[src/rtl/sync_arith_pkg.sv]
// Shared opcode encoding and status bit positions for the registered arithmetic unit.
package sync_arith_pkg;

    typedef enum logic [1:0] {
        OP_SUB2B = 2'b00,
        OP_LT    = 2'b01,
        OP_ROL   = 2'b10,
        OP_SM    = 2'b11
    } op_e;

    localparam int ST_ERR  = 0;
    localparam int ST_PAR  = 1;
    localparam int ST_ONES = 2;
    localparam int ST_ZERO = 3;

endpackage

[src/rtl/arith_status_flags.sv]
// Combinational status generator: error flag plus parity/all-ones/zero of the result.
module arith_status_flags
    import sync_arith_pkg::*;
#(
    parameter int M = 4
) (
    input  logic [M-1:0] result,
    input  logic         error,
    input  logic         keep_flags,
    output logic [3:0]   status
);

    // A plain error reports only the error bit; a saturated result still describes itself.
    always_comb begin
        status         = '0;
        status[ST_ERR] = error;
        if (keep_flags) begin
            status[ST_PAR]  = ^result;
            status[ST_ONES] = &result;
            status[ST_ZERO] = (result == '0);
        end
    end

endmodule

[src/rtl/sync_arith_unit.sv]
// Registered signed ALU: A-2B, signed compare, rotate-left, sign-magnitude conversion.
// Optional build macro SYNC_ARITH_SATURATE_EN clamps A-2B overflow to +/-LIM.
module sync_arith_unit
    import sync_arith_pkg::*;
#(
    parameter int N = 2,
    parameter int M = 4
) (
    input  logic         i_clk,
    input  logic         i_reset,
    input  logic [M-1:0] i_arg_A,
    input  logic [M-1:0] i_arg_B,
    input  logic [N-1:0] i_op,
    output logic [M-1:0] o_result,
    output logic [3:0]   o_status
);

    localparam int SHW = (M > 1) ? $clog2(M) : 1;
    localparam logic signed [M+1:0] LIM_WIDE = {3'b000, {(M-1){1'b1}}};
    localparam logic [M-1:0] LIM_POS = {1'b0, {(M-1){1'b1}}};
    localparam logic [M-1:0] LIM_NEG = ~LIM_POS + M'(1);

    op_e                  op_sel;
    logic signed [M+1:0]  a_wide;
    logic signed [M+1:0]  b_dbl;
    logic signed [M+1:0]  diff;
    logic [2*M-1:0]       rot_wide;
    logic [M-2:0]         a_mag;
    logic [M-1:0]         next_result;
    logic                 next_error;
    logic                 keep_flags;
    logic [3:0]           next_status;

    // A-2B is evaluated two bits wider so it can never wrap before the range check.
    always_comb begin
        op_sel      = op_e'(i_op[1:0]);
        a_wide      = {{2{i_arg_A[M-1]}}, i_arg_A};
        b_dbl       = {i_arg_B[M-1], i_arg_B, 1'b0};
        diff        = a_wide - b_dbl;
        rot_wide    = {i_arg_A, i_arg_A} << i_arg_B[SHW-1:0];
        a_mag       = ~i_arg_A[M-2:0] + (M-1)'(1);
        next_result = '0;
        next_error  = 1'b0;
        keep_flags  = 1'b1;

        case (op_sel)
            OP_SUB2B: begin
                if (diff > LIM_WIDE || diff < -LIM_WIDE) begin
                    next_error = 1'b1;
`ifdef SYNC_ARITH_SATURATE_EN
                    next_result = diff[M+1] ? LIM_NEG : LIM_POS;
`else
                    keep_flags = 1'b0;
`endif
                end else begin
                    next_result = diff[M-1:0];
                end
            end
            OP_LT: begin
                next_result = {{(M-1){1'b0}}, ($signed(i_arg_A) < $signed(i_arg_B))};
            end
            OP_ROL: begin
                next_result = rot_wide[2*M-1:M];
            end
            OP_SM: begin
                // The most negative code has no magnitude representable in M-1 bits.
                if (i_arg_A[M-1] && (i_arg_A[M-2:0] == '0)) begin
                    next_error = 1'b1;
                    keep_flags = 1'b0;
                end else if (i_arg_A[M-1]) begin
                    next_result = {1'b1, a_mag};
                end else begin
                    next_result = i_arg_A;
                end
            end
        endcase
    end

    arith_status_flags #(
        .M(M)
    ) u_flags (
        .result     (next_result),
        .error      (next_error),
        .keep_flags (keep_flags),
        .status     (next_status)
    );

    // The output registers are the only state in the block.
    always_ff @(posedge i_clk or negedge i_reset) begin
        if (!i_reset) begin
            o_result <= '0;
            o_status <= '0;
        end else begin
            o_result <= next_result;
            o_status <= next_status;
        end
    end

endmodule

[config.mk]
export PLATFORM = ihp-sg13g2
export DESIGN_NAME = sync_arith_unit
export DESIGN_NICKNAME = d
export VERILOG_FILES = /design/src/rtl/sync_arith_pkg.sv /design/src/rtl/arith_status_flags.sv /design/src/rtl/sync_arith_unit.sv
export SDC_FILE = /design/constraint.sdc
export NUM_CORES = 1
export LEC_CHECK = 0
export BUFFER_PORTS_ARGS = -buffer_cell sg13g2_buf_4
export CORE_MARGIN = 20
export CORE_UTILIZATION = 35
export DETAILED_ROUTE_END_ITERATION = 16
export SLEW_MARGIN = 20
export SYNTH_ARGS = -nofsm -noshare
export SYNTH_HDL_FRONTEND = slang
export SYNTH_SLANG_ARGS = --single-unit
[constraint.sdc]
create_clock -name i_clk -period 1.4 [get_ports i_clk]
set_input_delay 0.07 -clock i_clk [delete_from_list [all_inputs] [get_ports i_clk]]
set_output_delay 0.07 -clock i_clk [all_outputs]
set_load 0.1 [all_outputs]
# [Word level (Yosys, flattened, before mapping)]
# Index checks and enable logic that the tools add are counted.
[totals] input_bits=12 ff_bits=8 out_inout_bits=8
[classes] n_bitwise=1 n_lt_le_gt_ge=3 eq_ne=3 n_mux=11 shifts=1 n_reduce_logical=7 addsub=2
[op_table] operator="one-hot mux 4 bit (4 select lines)" n=1
[op_table] operator="two-way mux 4 bit" n=3
[op_table] operator="<< shifter 8 x 2 -> 8 bit" n=1
[op_table] operator="greater-than comparator 6 x 4 -> 1 bit, second input constant" n=1
[op_table] operator="less-than comparator 6 x 4 -> 1 bit, second input constant" n=1
[op_table] operator="subtractor 4 x 5 -> 6 bit" n=1
[op_table] operator="== test 2 bit, second input constant" n=2
[op_table] operator="logical NOT 4 bit" n=1
[op_table] operator="less-than comparator 4 bit" n=1
[op_table] operator="two-way mux 1 bit" n=4
[op_table] operator="one-hot mux 1 bit (2 select lines)" n=2
[op_table] operator="AND reduction 4 bit" n=1
[op_table] operator="parity 4 bit" n=1
[op_table] operator="adder 3 x 1 -> 3 bit, second input constant" n=1
[op_table] operator="logical NOT 3 bit" n=1
[op_table] operator="two-way mux 3 bit" n=1
[op_table] operator="NOT 3 bit" n=1
[op_table] operator="== test 2 x 1 -> 1 bit, second input constant" n=1
[op_table] operator="logical NOT 2 bit" n=1
[op_table] operator="logical AND 1 bit" n=1
[op_table] operator="logical OR 1 bit" n=1

# [Logic depth before layout (Yosys ltp)]
# Gate-level depths: netlist of run 1.
[logic_depth] ltp_word=7 mapped_depth=9 mapped_depth_nobuf=8

# [Hierarchy]
# Synthesis of run 1 repeated with hierarchy kept, for this count alone.
[hier_totals] cells_unflattened=99 hier_area_um2=1433.4
[by_module_without_submodules] mod="sync_arith_unit" n_inst=1 cells_each=89 area_each_um2=1330.0
[by_module_without_submodules] mod="arith_status_flags" n_inst=1 cells_each=10 area_each_um2=103.4

# [Worst setup path after synthesis of run 1]
# OpenSTA, ideal clock, no wires.
[synth_timing] kind="input port to flip-flop" startpoint="in i_arg_A[1]" endpoint="reg o_status[1]" n_path_buf=1 arrival_time_ns=1.089 slack_ns=0.185 path_stages=9 path_cell_list="buf_8 > nand2b_2 > a221oi_1 > o21ai_1 > and2_1 > mux2_2 > a22oi_1 > xor2_1 > xnor2_1"
[synth_between] elab_chain_cells=7
[synth_rtl] element="from (decl)" line="sync_arith_unit.sv:11" rtl="input logic [M-1:0] i_arg_A,"
[synth_rtl] element="subtractor 4 x 5 -> 6 bit or NOT 3 bit (tied branches)" line="sync_arith_unit.sv:39, sync_arith_unit.sv:41"
[synth_rtl] element="greater-than comparator 6 x 4 -> 1 bit, or another cell as far along" line="sync_arith_unit.sv:48" rtl="if (diff > LIM_WIDE || diff < -LIM_WIDE) begin"
[synth_rtl] element="logical OR 1 bit or two-way mux 4 bit (tied branches)" line="sync_arith_unit.sv:48, sync_arith_unit.sv:70"
[synth_rtl] element="two-way mux 4 bit (on tied branches)" line="sync_arith_unit.sv:48, sync_arith_unit.sv:67"
[synth_rtl] element="one-hot mux 4 bit (4 select lines)" line="sync_arith_unit.sv:46" rtl="case (op_sel)"
[synth_rtl] element="parity 4 bit" line="arith_status_flags.sv:18" rtl="status[ST_PAR] = ^result;"
[synth_rtl] element="two-way mux 3 bit *" line="arith_status_flags.sv:17" rtl="if (keep_flags) begin"
[synth_rtl] element="net next_status[1]" line="sync_arith_unit.sv:32" rtl="logic [3:0] next_status;"
[synth_rtl] element="to (signal assigned)" line="sync_arith_unit.sv:95" rtl="o_status <= next_status;"
[synth_rtl] element="to (decl)" line="sync_arith_unit.sv:15" rtl="output logic [3:0] o_status"
# Mark *: on every way through the listed nets, which the timed path passes. The rest lies on a longest branch.

# [Worst setup path after layout of run 1]
# Ends and elaborated chain as after synthesis.

==> impl_metrics.py, run 1 <==
metrics = {
    "outcome": {
        "status": "finished clean",
    },
    "routing": {
        "avgRoutedWirePerCell_um": 20.3,
        "ant_nets": 0,
        "vias_per_cell": 5.97,
        "remaining_drc_errors": 0,
        "wl_um": 2640,
        "firstDrtPassIters": 4,
        "drt_iter0_markers": 28,
        "vias": 776,
    },
    "critical_path": {
        "critPathLaunchType": "input pin",
        "path_class": "input pin to register",
        "worstSetupEndpoint": "o_status[1]$_DFF_PN0_",
        "cp-end-kind": "register",
        "critPathLaunch": "i_arg_A[1]",
        "arrival_ns": 1.25,
        "worstPathRequired_ns": 1.43,
        "worstPathMaxFanout": 8,
    },
    "global_route": {
        "grt_max_degree": 9,
        "antenna_found_initial": 0,
        "grt_pass1_vias": 784,
        "grt_util_all_layers_pct": 3.70,
        "grt_overflow": 0,
        "grt_pass1_wl_um": 4490,
    },
    "pwr": {
        "peakVddDrop_mv": 0.686,
        "cellPowerDensity_nw_per_um2": 437,
        "leakage_nw": 142,
    },
    "sta": {
        "setup_violations": 0,
        "grt_setup_unrepaired": "no",
        "period_share_pct": 87.0,
        "hold_viol_final": 0,
        "worst_slew_pin_slew_ns": 0.207,
        "tns_ns": 0,
        "hold_slack_ns": 0.122,
        "relSlewSlack_pct": 91.8,
        "fmax_mhz": 821,
        "min_period_ns": 1.22,
        "drv_slew": 0,
        "drv_fanout": 0,
    },
    "cells_and_area": {
        "mostFrequentLayoutCells": "buf_4 (19), o21ai_1 (14), nor2_1 (12)",
        "areaGrowthSynthToFinish_pct": 16.8,
        "fin_nets": 144,
        "diodes": 0,
        "final_common_cell": "buf_4",
        "drive_gt1_share_pct": 20.0,
        "nFillCells": 253,
        "utilization_pct": 43.2,
    },
    "floorplanning": {
        "num_tap_cells": 0,
        "num_rows": 16,
        "design.core.area_um2": 3830,
        "die_height_um": 104,
        "io_pins": 20,
        "dieArea_um2": 10700,
        "die_w_um": 104,
        "start_util_pct": 37.0,
    },
    "clocking": {
        "cts_buffers": 3,
        "clock_sinks": 8,
        "clk_path_buf_depth": 2,
        "cts_tree": "done",
        "htree_num_levels": 1,
        "cts-root-buf": "buf_2",
        "postCtsSetupBuffers": 0,
        "path_clk_slew_ns": 0.04,
        "cts_hold_buffers": 0,
        "cts_resized": 0,
    },
    "yosys": {
        "yosys_warnings": 1,
        "avgSynthCellArea_um2": 13.3,
        "synth_nets": 119,
        "yosysSeqAreaShare_pct": 27.6,
        "netlist_instances": 107,
        "ys_ff_latch": 8,
        "synth_area_um2": 1420,
        "yosys.cell_types.count": 29,
    },
    "min_path": {
        "hold_path_class": "input pin to register",
    },
    "placed_design": {
        "gp_congestion": 0.475,
        "port_buffers": 19,
        "dpl.hpwl_um": 2240,
    },
    "flow_run": {
        "maxCapViolCount": 0,
    },
}
==> metrics by stage <==
step           cell area, um2  std cells  setup slack [ns]  power (mW)
2_1_floorplan            1420        107             0.185       0.568
3_3_place_gp             1630        127            0.0536       0.640
3_5_place_dp             1630        127            0.0425       0.642
4_1_cts                  1660        130             0.194       0.728
5_1_grt                  1660        130             0.123       0.755
6_report                 1660        130             0.181       0.724
==> worst max-delay path, stage by stage <==
cell      delay [ns]
buf_4           0.08
nand2b_2        0.14
a221oi_1        0.22
o21ai_1         0.11
and2_1          0.09
mux2_2          0.16
a22oi_1         0.13
xor2_1          0.15
xnor2_1         0.10
==> worst min-delay path by stage <==
stage             from                     to  slack (ns)  cells past startpoint
4_1_cts        i_op[1]  o_status[0]$_DFF_PN0_        0.12                      3
3_5_place_dp   i_op[1]  o_status[0]$_DFF_PN0_        0.28                      3
5_1_grt        i_reset  o_status[2]$_DFF_PN0_        0.12                      1
2_1_floorplan  i_reset  o_result[0]$_DFF_PN0_        0.17                      0
6_report       i_op[1]  o_status[0]$_DFF_PN0_        0.12                      3
3_3_place_gp   i_op[1]  o_status[0]$_DFF_PN0_        0.27                      3
==> kinds of logic after synthesis <==
kind of cell	Yosys count	share of synthesized area [%]
compound gates	28	19.8
xor+xnor	7	7.16
buf+inv	14	11.3
flops	8	27.6
mux	4	5.24
simple gates	46	28.9
==> sequential cells by signal (all words and copies together), names as in the netlist <==
signal    count
o_result      4
o_status      4
==> synth_stat cells (all sizes together) <==
cell    number  area share (%)
a21o         2             1.8
a221oi       3             3.1
or3          1            0.90
xnor2        4             4.1
inv          8             3.1
o21ai       14             9.0
nor2        12             6.1
nor4         1            0.77
or2          3             2.0
nand2b       4             2.9
nand2        8             4.1
nand3        3             1.9
a22oi        2             1.5
and3         2             1.8
and4         1             1.2
nor3         4             2.6
buf          6             8.2
nor2b        3             1.9
a21oi        7             4.5
dfrbpq       8              28
xor2         3             3.1
nand4        1            0.77
mux2         4             5.2
and2         3             1.9
==> metal layers <==
layer | GRT usage [%] | wire [um] | vias to the layer above
Metal5 | 0 | 0 | -
Metal2 | 10.3 | 1400 | 334
Metal1 | - | - | 419
Metal3 | 5.24 | 1120 | 23
Metal4 | 0 | 127 | 0
==> where the power goes <==
group | internal [mW] | switching [mW] | total [mW]
logic | 0.0971 | 0.188 | 0.285
clock network | 0.0422 | 0.0447 | 0.0870
registers | 0.346 | 0.00529 | 0.352
==> area by class of cell <==
| cell class | instances | area [um2] | share of cell area, % |
|---|---|---|---|
| clock buffers | 3 | 27.2 | 1.64 |
| flip-flops and latches | 8 | 392 | 23.7 |
| repair buffers | 26 | 327 | 19.7 |
| multi-input cells | 85 | 867 | 52.4 |
| inverters | 8 | 43.5 | 2.63 |
Note: power is estimated with default switching activity, not from simulation.
==> inputs of run 2 (changes only) <==
Settings changed: CORE_MARGIN 20 to 17.
==> run 2 against run 1 <==
Compared with the run above:
- cell area grew 0.44%
- first-iteration DRC count is 100% higher
- critical path depth unchanged
- cell count rose by 0.77%
- clock power up 2.9%
- flip-flop and latch count stayed put
- worst hold slack lost 0.0085 ns
- clock-buffer cell count did not move
- highest routed layer unchanged
- critical endpoint is now o_status[3]$_DFF_PN0_
- maximum frequency is 0.23% lower
==> impl_metrics.py, run 2 (same netlist as run 1, synthesis figures left out) <==
metrics = {
    "placed_design": {
        "dp_cells": 128,
        "gp_congestion": 0.457,
        "port_buffers": 19,
        "placed_cell_area_um2": 1640,
        "dpl_worst_slack_ns": -0.000634,
        "dpl.hpwl_um": 2180,
    },
    "sta": {
        "grt_setup_unrepaired": "no",
        "period_share_pct": 87.2,
        "setup_violations": 0,
        "hold_slack_ns": 0.114,
        "drv_fanout": 0,
        "drv_slew": 0,
        "hold_viol_final": 0,
        "layout_setup_ws_ns": 0.179,
        "worst_slew_pin_slew_ns": 0.222,
        "tns_ns": 0,
        "relSlewSlack_pct": 91.1,
        "fmax_mhz": 819,
        "min_period_ns": 1.22,
    },
    "routing": {
        "wl_um": 2590,
        "drt_iter0_markers": 56,
        "highest_layer": "Metal4",
        "metal4_length_um": 17,
        "metal3WireLength_um": 1080,
        "firstDrtPassIters": 4,
        "remaining_drc_errors": 0,
        "avgRoutedWirePerCell_um": 19.7,
        "wl_metal2_um": 1480,
        "ant_nets": 0,
        "vias_per_cell": 5.92,
        "vias": 776,
    },
    "min_path": {
        "min_path_cells": 3,
        "whs_endpoint": "o_status[0]$_DFF_PN0_",
        "hold_path_class": "input pin to register",
        "hold_start": "i_op[1]",
    },
    "floorplanning": {
        "num_rows": 16,
        "start_util_pct": 37.0,
        "die_w_um": 97.7,
        "num_tap_cells": 0,
        "dieArea_um2": 9540,
        "design.core.area_um2": 3830,
        "die_height_um": 97.7,
        "io_pins": 20,
    },
    "global_route": {
        "grt_pass1_wl_um": 4450,
        "grt_util_all_layers_pct": 4.09,
        "grt_max_degree": 9,
        "grt_pass1_vias": 788,
        "antenna_found_initial": 0,
        "grt_overflow": 0,
    },
    "critical_path": {
        "critPathLaunch": "i_arg_A[1]",
        "worstPathRequired_ns": 1.40,
        "arrival_ns": 1.22,
        "path_class": "input pin to register",
        "cp-end-kind": "register",
        "critPathLaunchType": "input pin",
        "worstPathMaxFanout": 8,
    },
    "cells_and_area": {
        "drive_gt1_share_pct": 19.8,
        "nFillCells": 259,
        "utilization_pct": 43.4,
        "fin_nets": 145,
        "stdcell_count": 131,
        "seq_area_um2": 392,
        "diodes": 0,
        "areaGrowthSynthToFinish_pct": 17.3,
        "largestRegisters": "o_result: 4 flops, o_status: 4 flops",
        "finalInstanceArea_um2": 1660,
        "final_common_cell": "buf_4",
        "multi_input_area_um2": 867,
        "mostFrequentLayoutCells": "buf_4 (19), o21ai_1 (14), nor2_1 (12)",
    },
    "clocking": {
        "cts_buffers": 3,
        "clk_path_buf_depth": 2,
        "htree_num_levels": 1,
        "postCtsSetupBuffers": 0,
        "path_clk_slew_ns": 0.05,
        "cts_tree": "done",
        "cts-root-buf": "buf_2",
        "clock_sinks": 8,
    },
    "outcome": {
        "status": "finished clean",
    },
    "pwr": {
        "p_total_mw": 0.727,
        "leakage_nw": 140,
        "peakVddDrop_mv": 0.654,
        "cellPowerDensity_nw_per_um2": 437,
    },
    "flow_run": {
        "maxCapViolCount": 0,
    },
}
-- run 2: area by class of cell --
cell class / instances / area share, %
Clock buffer: 3 / 1.64
Inverter: 8 / 2.62
Multi-Input combinational cell: 85 / 52.1
Sequential cell: 8 / 23.6
Timing Repair Buffer: 27 / 20.1
-- run 2: critical path, cell delays in order --
cell and delay [ns]:
buf_4 0.07, nand2b_2 0.14, a221oi_1 0.20, o21ai_1 0.11
and2_1 0.08, mux2_2 0.16, a22oi_1 0.14, inv_1 0.08
nor4_1 0.17
-- run 2: worst max-delay path by stage --
stage                                       end  slack, ns  cells past startpoint
after floorplan           o_status[1]$_DFF_PN0_       0.18                      9
after global placement    o_status[1]$_DFF_PN0_       0.04                      9
after detailed placement  o_status[3]$_DFF_PN0_    -0.0006                      9
after CTS                 o_status[3]$_DFF_PN0_       0.16                      9
after global routing      o_status[3]$_DFF_PN0_      0.003                      9
final                     o_status[3]$_DFF_PN0_       0.18                      9
-- run 2: timing repair --
action | 4_1_cts | 5_1_grt
endpoints found under the setup margin | 0 | 1
gates resized for setup | 0 | 0
hold endpoints to repair | 0 | 0
hold buffers | 0 | 0
-- run 2: where the power goes --
part | internal (mW) | switching [mW]
Combinational | 0.0976 | 0.188
Sequential | 0.346 | 0.00539
Clock | 0.0423 | 0.0471
Total | 0.486 | 0.240
-- run 2: routing by layer --
layer | GRT usage [%] | up-vias
Metal1 | - | 421
Metal2 | 11.2 | 345
Metal3 | 5.87 | 10
Metal4 | 0 | 0
Metal5 | 0 | -
==> inputs of run 3 (changes only) <==
Settings changed: CAP_MARGIN from default to 20, PLACE_DENSITY from default to 0.57.
==> run 3 against run 2 <==
Compared with the run above:
- die area stayed put
- flip-flop and latch count did not move
- cell count decreased by 1.5%
- sequential power hardly changed
- global-route usage unchanged
- combinational power hardly changed
- via count decreased by 1.3%
- worst hold slack gained 0.0081 ns
- power shrank 0.28%
- core utilization fell by 0.38 points
==> impl_metrics.py, run 3 (same netlist as run 1, synthesis figures left out) <==
metrics = {
    "outcome": {
        "status": "finished clean",
    },
    "sta": {
        "grt_setup_unrepaired": "no",
        "drv_fanout": 0,
        "relSlewSlack_pct": 92.8,
        "worst_slew_pin_slew_ns": 0.179,
        "min_period_ns": 1.20,
        "period_share_pct": 85.8,
        "fmax_mhz": 833,
        "drv_slew": 0,
        "tns_ns": 0,
        "setup_violations": 0,
        "hold_viol_final": 0,
    },
    "routing": {
        "vias_per_cell": 5.94,
        "remaining_drc_errors": 0,
        "metal3WireLength_um": 1120,
        "wl_um": 2610,
        "metal4_length_um": 57,
        "wl_metal2_um": 1430,
        "ant_nets": 0,
        "firstDrtPassIters": 4,
        "vias": 766,
        "avgRoutedWirePerCell_um": 20.2,
        "drt_iter0_markers": 66,
    },
    "cells_and_area": {
        "largestRegisters": "o_result: 4 flops, o_status: 4 flops",
        "final_common_cell": "buf_4",
        "nFillCells": 249,
        "finalInstanceArea_um2": 1650,
        "mostFrequentLayoutCells": "buf_4 (19), o21ai_1 (14), nor2_1 (12)",
        "drive_gt1_share_pct": 20.2,
        "diodes": 0,
        "fin_nets": 143,
        "areaGrowthSynthToFinish_pct": 16.2,
    },
    "clocking": {
        "cts_resized": 0,
        "clock_sinks": 8,
        "cts_buffers": 3,
        "clk_path_buf_depth": 2,
        "cts_hold_buffers": 0,
        "postCtsSetupBuffers": 0,
        "path_clk_slew_ns": 0.05,
        "htree_num_levels": 1,
        "cts-root-buf": "buf_2",
        "cts_tree": "done",
    },
    "pwr": {
        "leakage_nw": 144,
        "p_seq_share_pct": 48.5,
        "power_frac_clock_pct": 12.1,
        "p_sw_mw": 0.239,
        "power.internal_mw": 0.485,
        "swShare_pct": 33.0,
        "p_comb_share_pct": 39.4,
        "p_total_mw": 0.724,
        "peakVddDrop_mv": 0.723,
        "cellPowerDensity_nw_per_um2": 439,
    },
    "placed_design": {
        "dpl.hpwl_um": 2170,
        "placed_cell_area_um2": 1620,
        "gp_congestion": 0.455,
        "port_buffers": 19,
    },
    "floorplanning": {
        "io_pins": 20,
        "die_w_um": 97.7,
        "dieArea_um2": 9540,
        "die_height_um": 97.7,
        "num_tap_cells": 0,
        "start_util_pct": 37.0,
        "design.core.area_um2": 3830,
        "num_rows": 16,
    },
    "critical_path": {
        "worstPathMaxFanout": 8,
        "path_class": "input pin to register",
        "cp-end-kind": "register",
        "worstPathRequired_ns": 1.43,
        "arrival_ns": 1.23,
        "critPathLaunchType": "input pin",
    },
    "global_route": {
        "antenna_found_initial": 0,
        "grt_pass1_wl_um": 4410,
        "grt_max_degree": 9,
        "grt_pass1_vias": 784,
        "grt_overflow": 0,
        "grt_util_all_layers_pct": 4.09,
    },
    "flow_run": {
        "maxCapViolCount": 0,
    },
    "min_path": {
        "hold_path_class": "input pin to register",
    },
}
run 3: cell types whose count changed in the layout (fill, tap and decap cells not counted), sizes merged:
cell  previous run  this run
buf             30        28
run 3: area by class of cell:
class                      instances  area [um2]  area share (%)
sequential                         8         392            23.8
timing repair buffer              25         319            19.4
clock buffer                       3        27.2            1.65
multi-input combinational         85         867            52.6
inverter                           8        43.5            2.64
run 3: path summary, 6_finish.rpt:
| kind | startpoint | slack, ns | endpoint | cells past startpoint |
|---|---|---|---|---|
| min in group asynchronous | i_reset | 0.13 | o_status[2]$_DFF_PN0_ | 1 |
| max in group asynchronous | i_reset | 1.25 | o_result[2]$_DFF_PN0_ | 1 |
| max | i_arg_A[1] | 0.20 | o_status[1]$_DFF_PN0_ | 9 |
| min | i_op[1] | 0.12 | o_status[0]$_DFF_PN0_ | 3 |
run 3: critical path, cell delays in order:
cell      delay (ns)
buf_4           0.08
nand2b_2        0.13
a221oi_1        0.20
o21ai_1         0.10
and2_1          0.09
mux2_2          0.16
a22oi_1         0.13
xor2_1          0.16
xnor2_1         0.10
run 3: metrics by stage:
step,hold slack [ns],setup slack [ns],util [%],instances
detailed placement,0.282,0.0538,42.3,126
global placement,0.276,0.0454,42.3,126
finish,0.122,0.199,43.0,129
global route,0.125,0.114,43.0,129
floorplan,0.167,0.185,-,107
CTS,0.119,0.202,43.0,129
run 3: power groups by stage:
stage,Clock (mW),Sequential [mW],Combinational (mW)
floorplan,0,0.460,0.108
global placement,0,0.355,0.287
detailed placement,0,0.355,0.286
CTS,0.0906,0.352,0.287
global route,0.0985,0.353,0.307
finish,0.0877,0.351,0.285
run 3: routing by layer:
metal / track usage, % / vias up / part of all wire (%)
Metal1: - / 416 / -
Metal2: 10.7 / 333 / 55
Metal3: 6.22 / 17 / 43
Metal4: 0 / 0 / 2.2
Metal5: 0 / - / 0
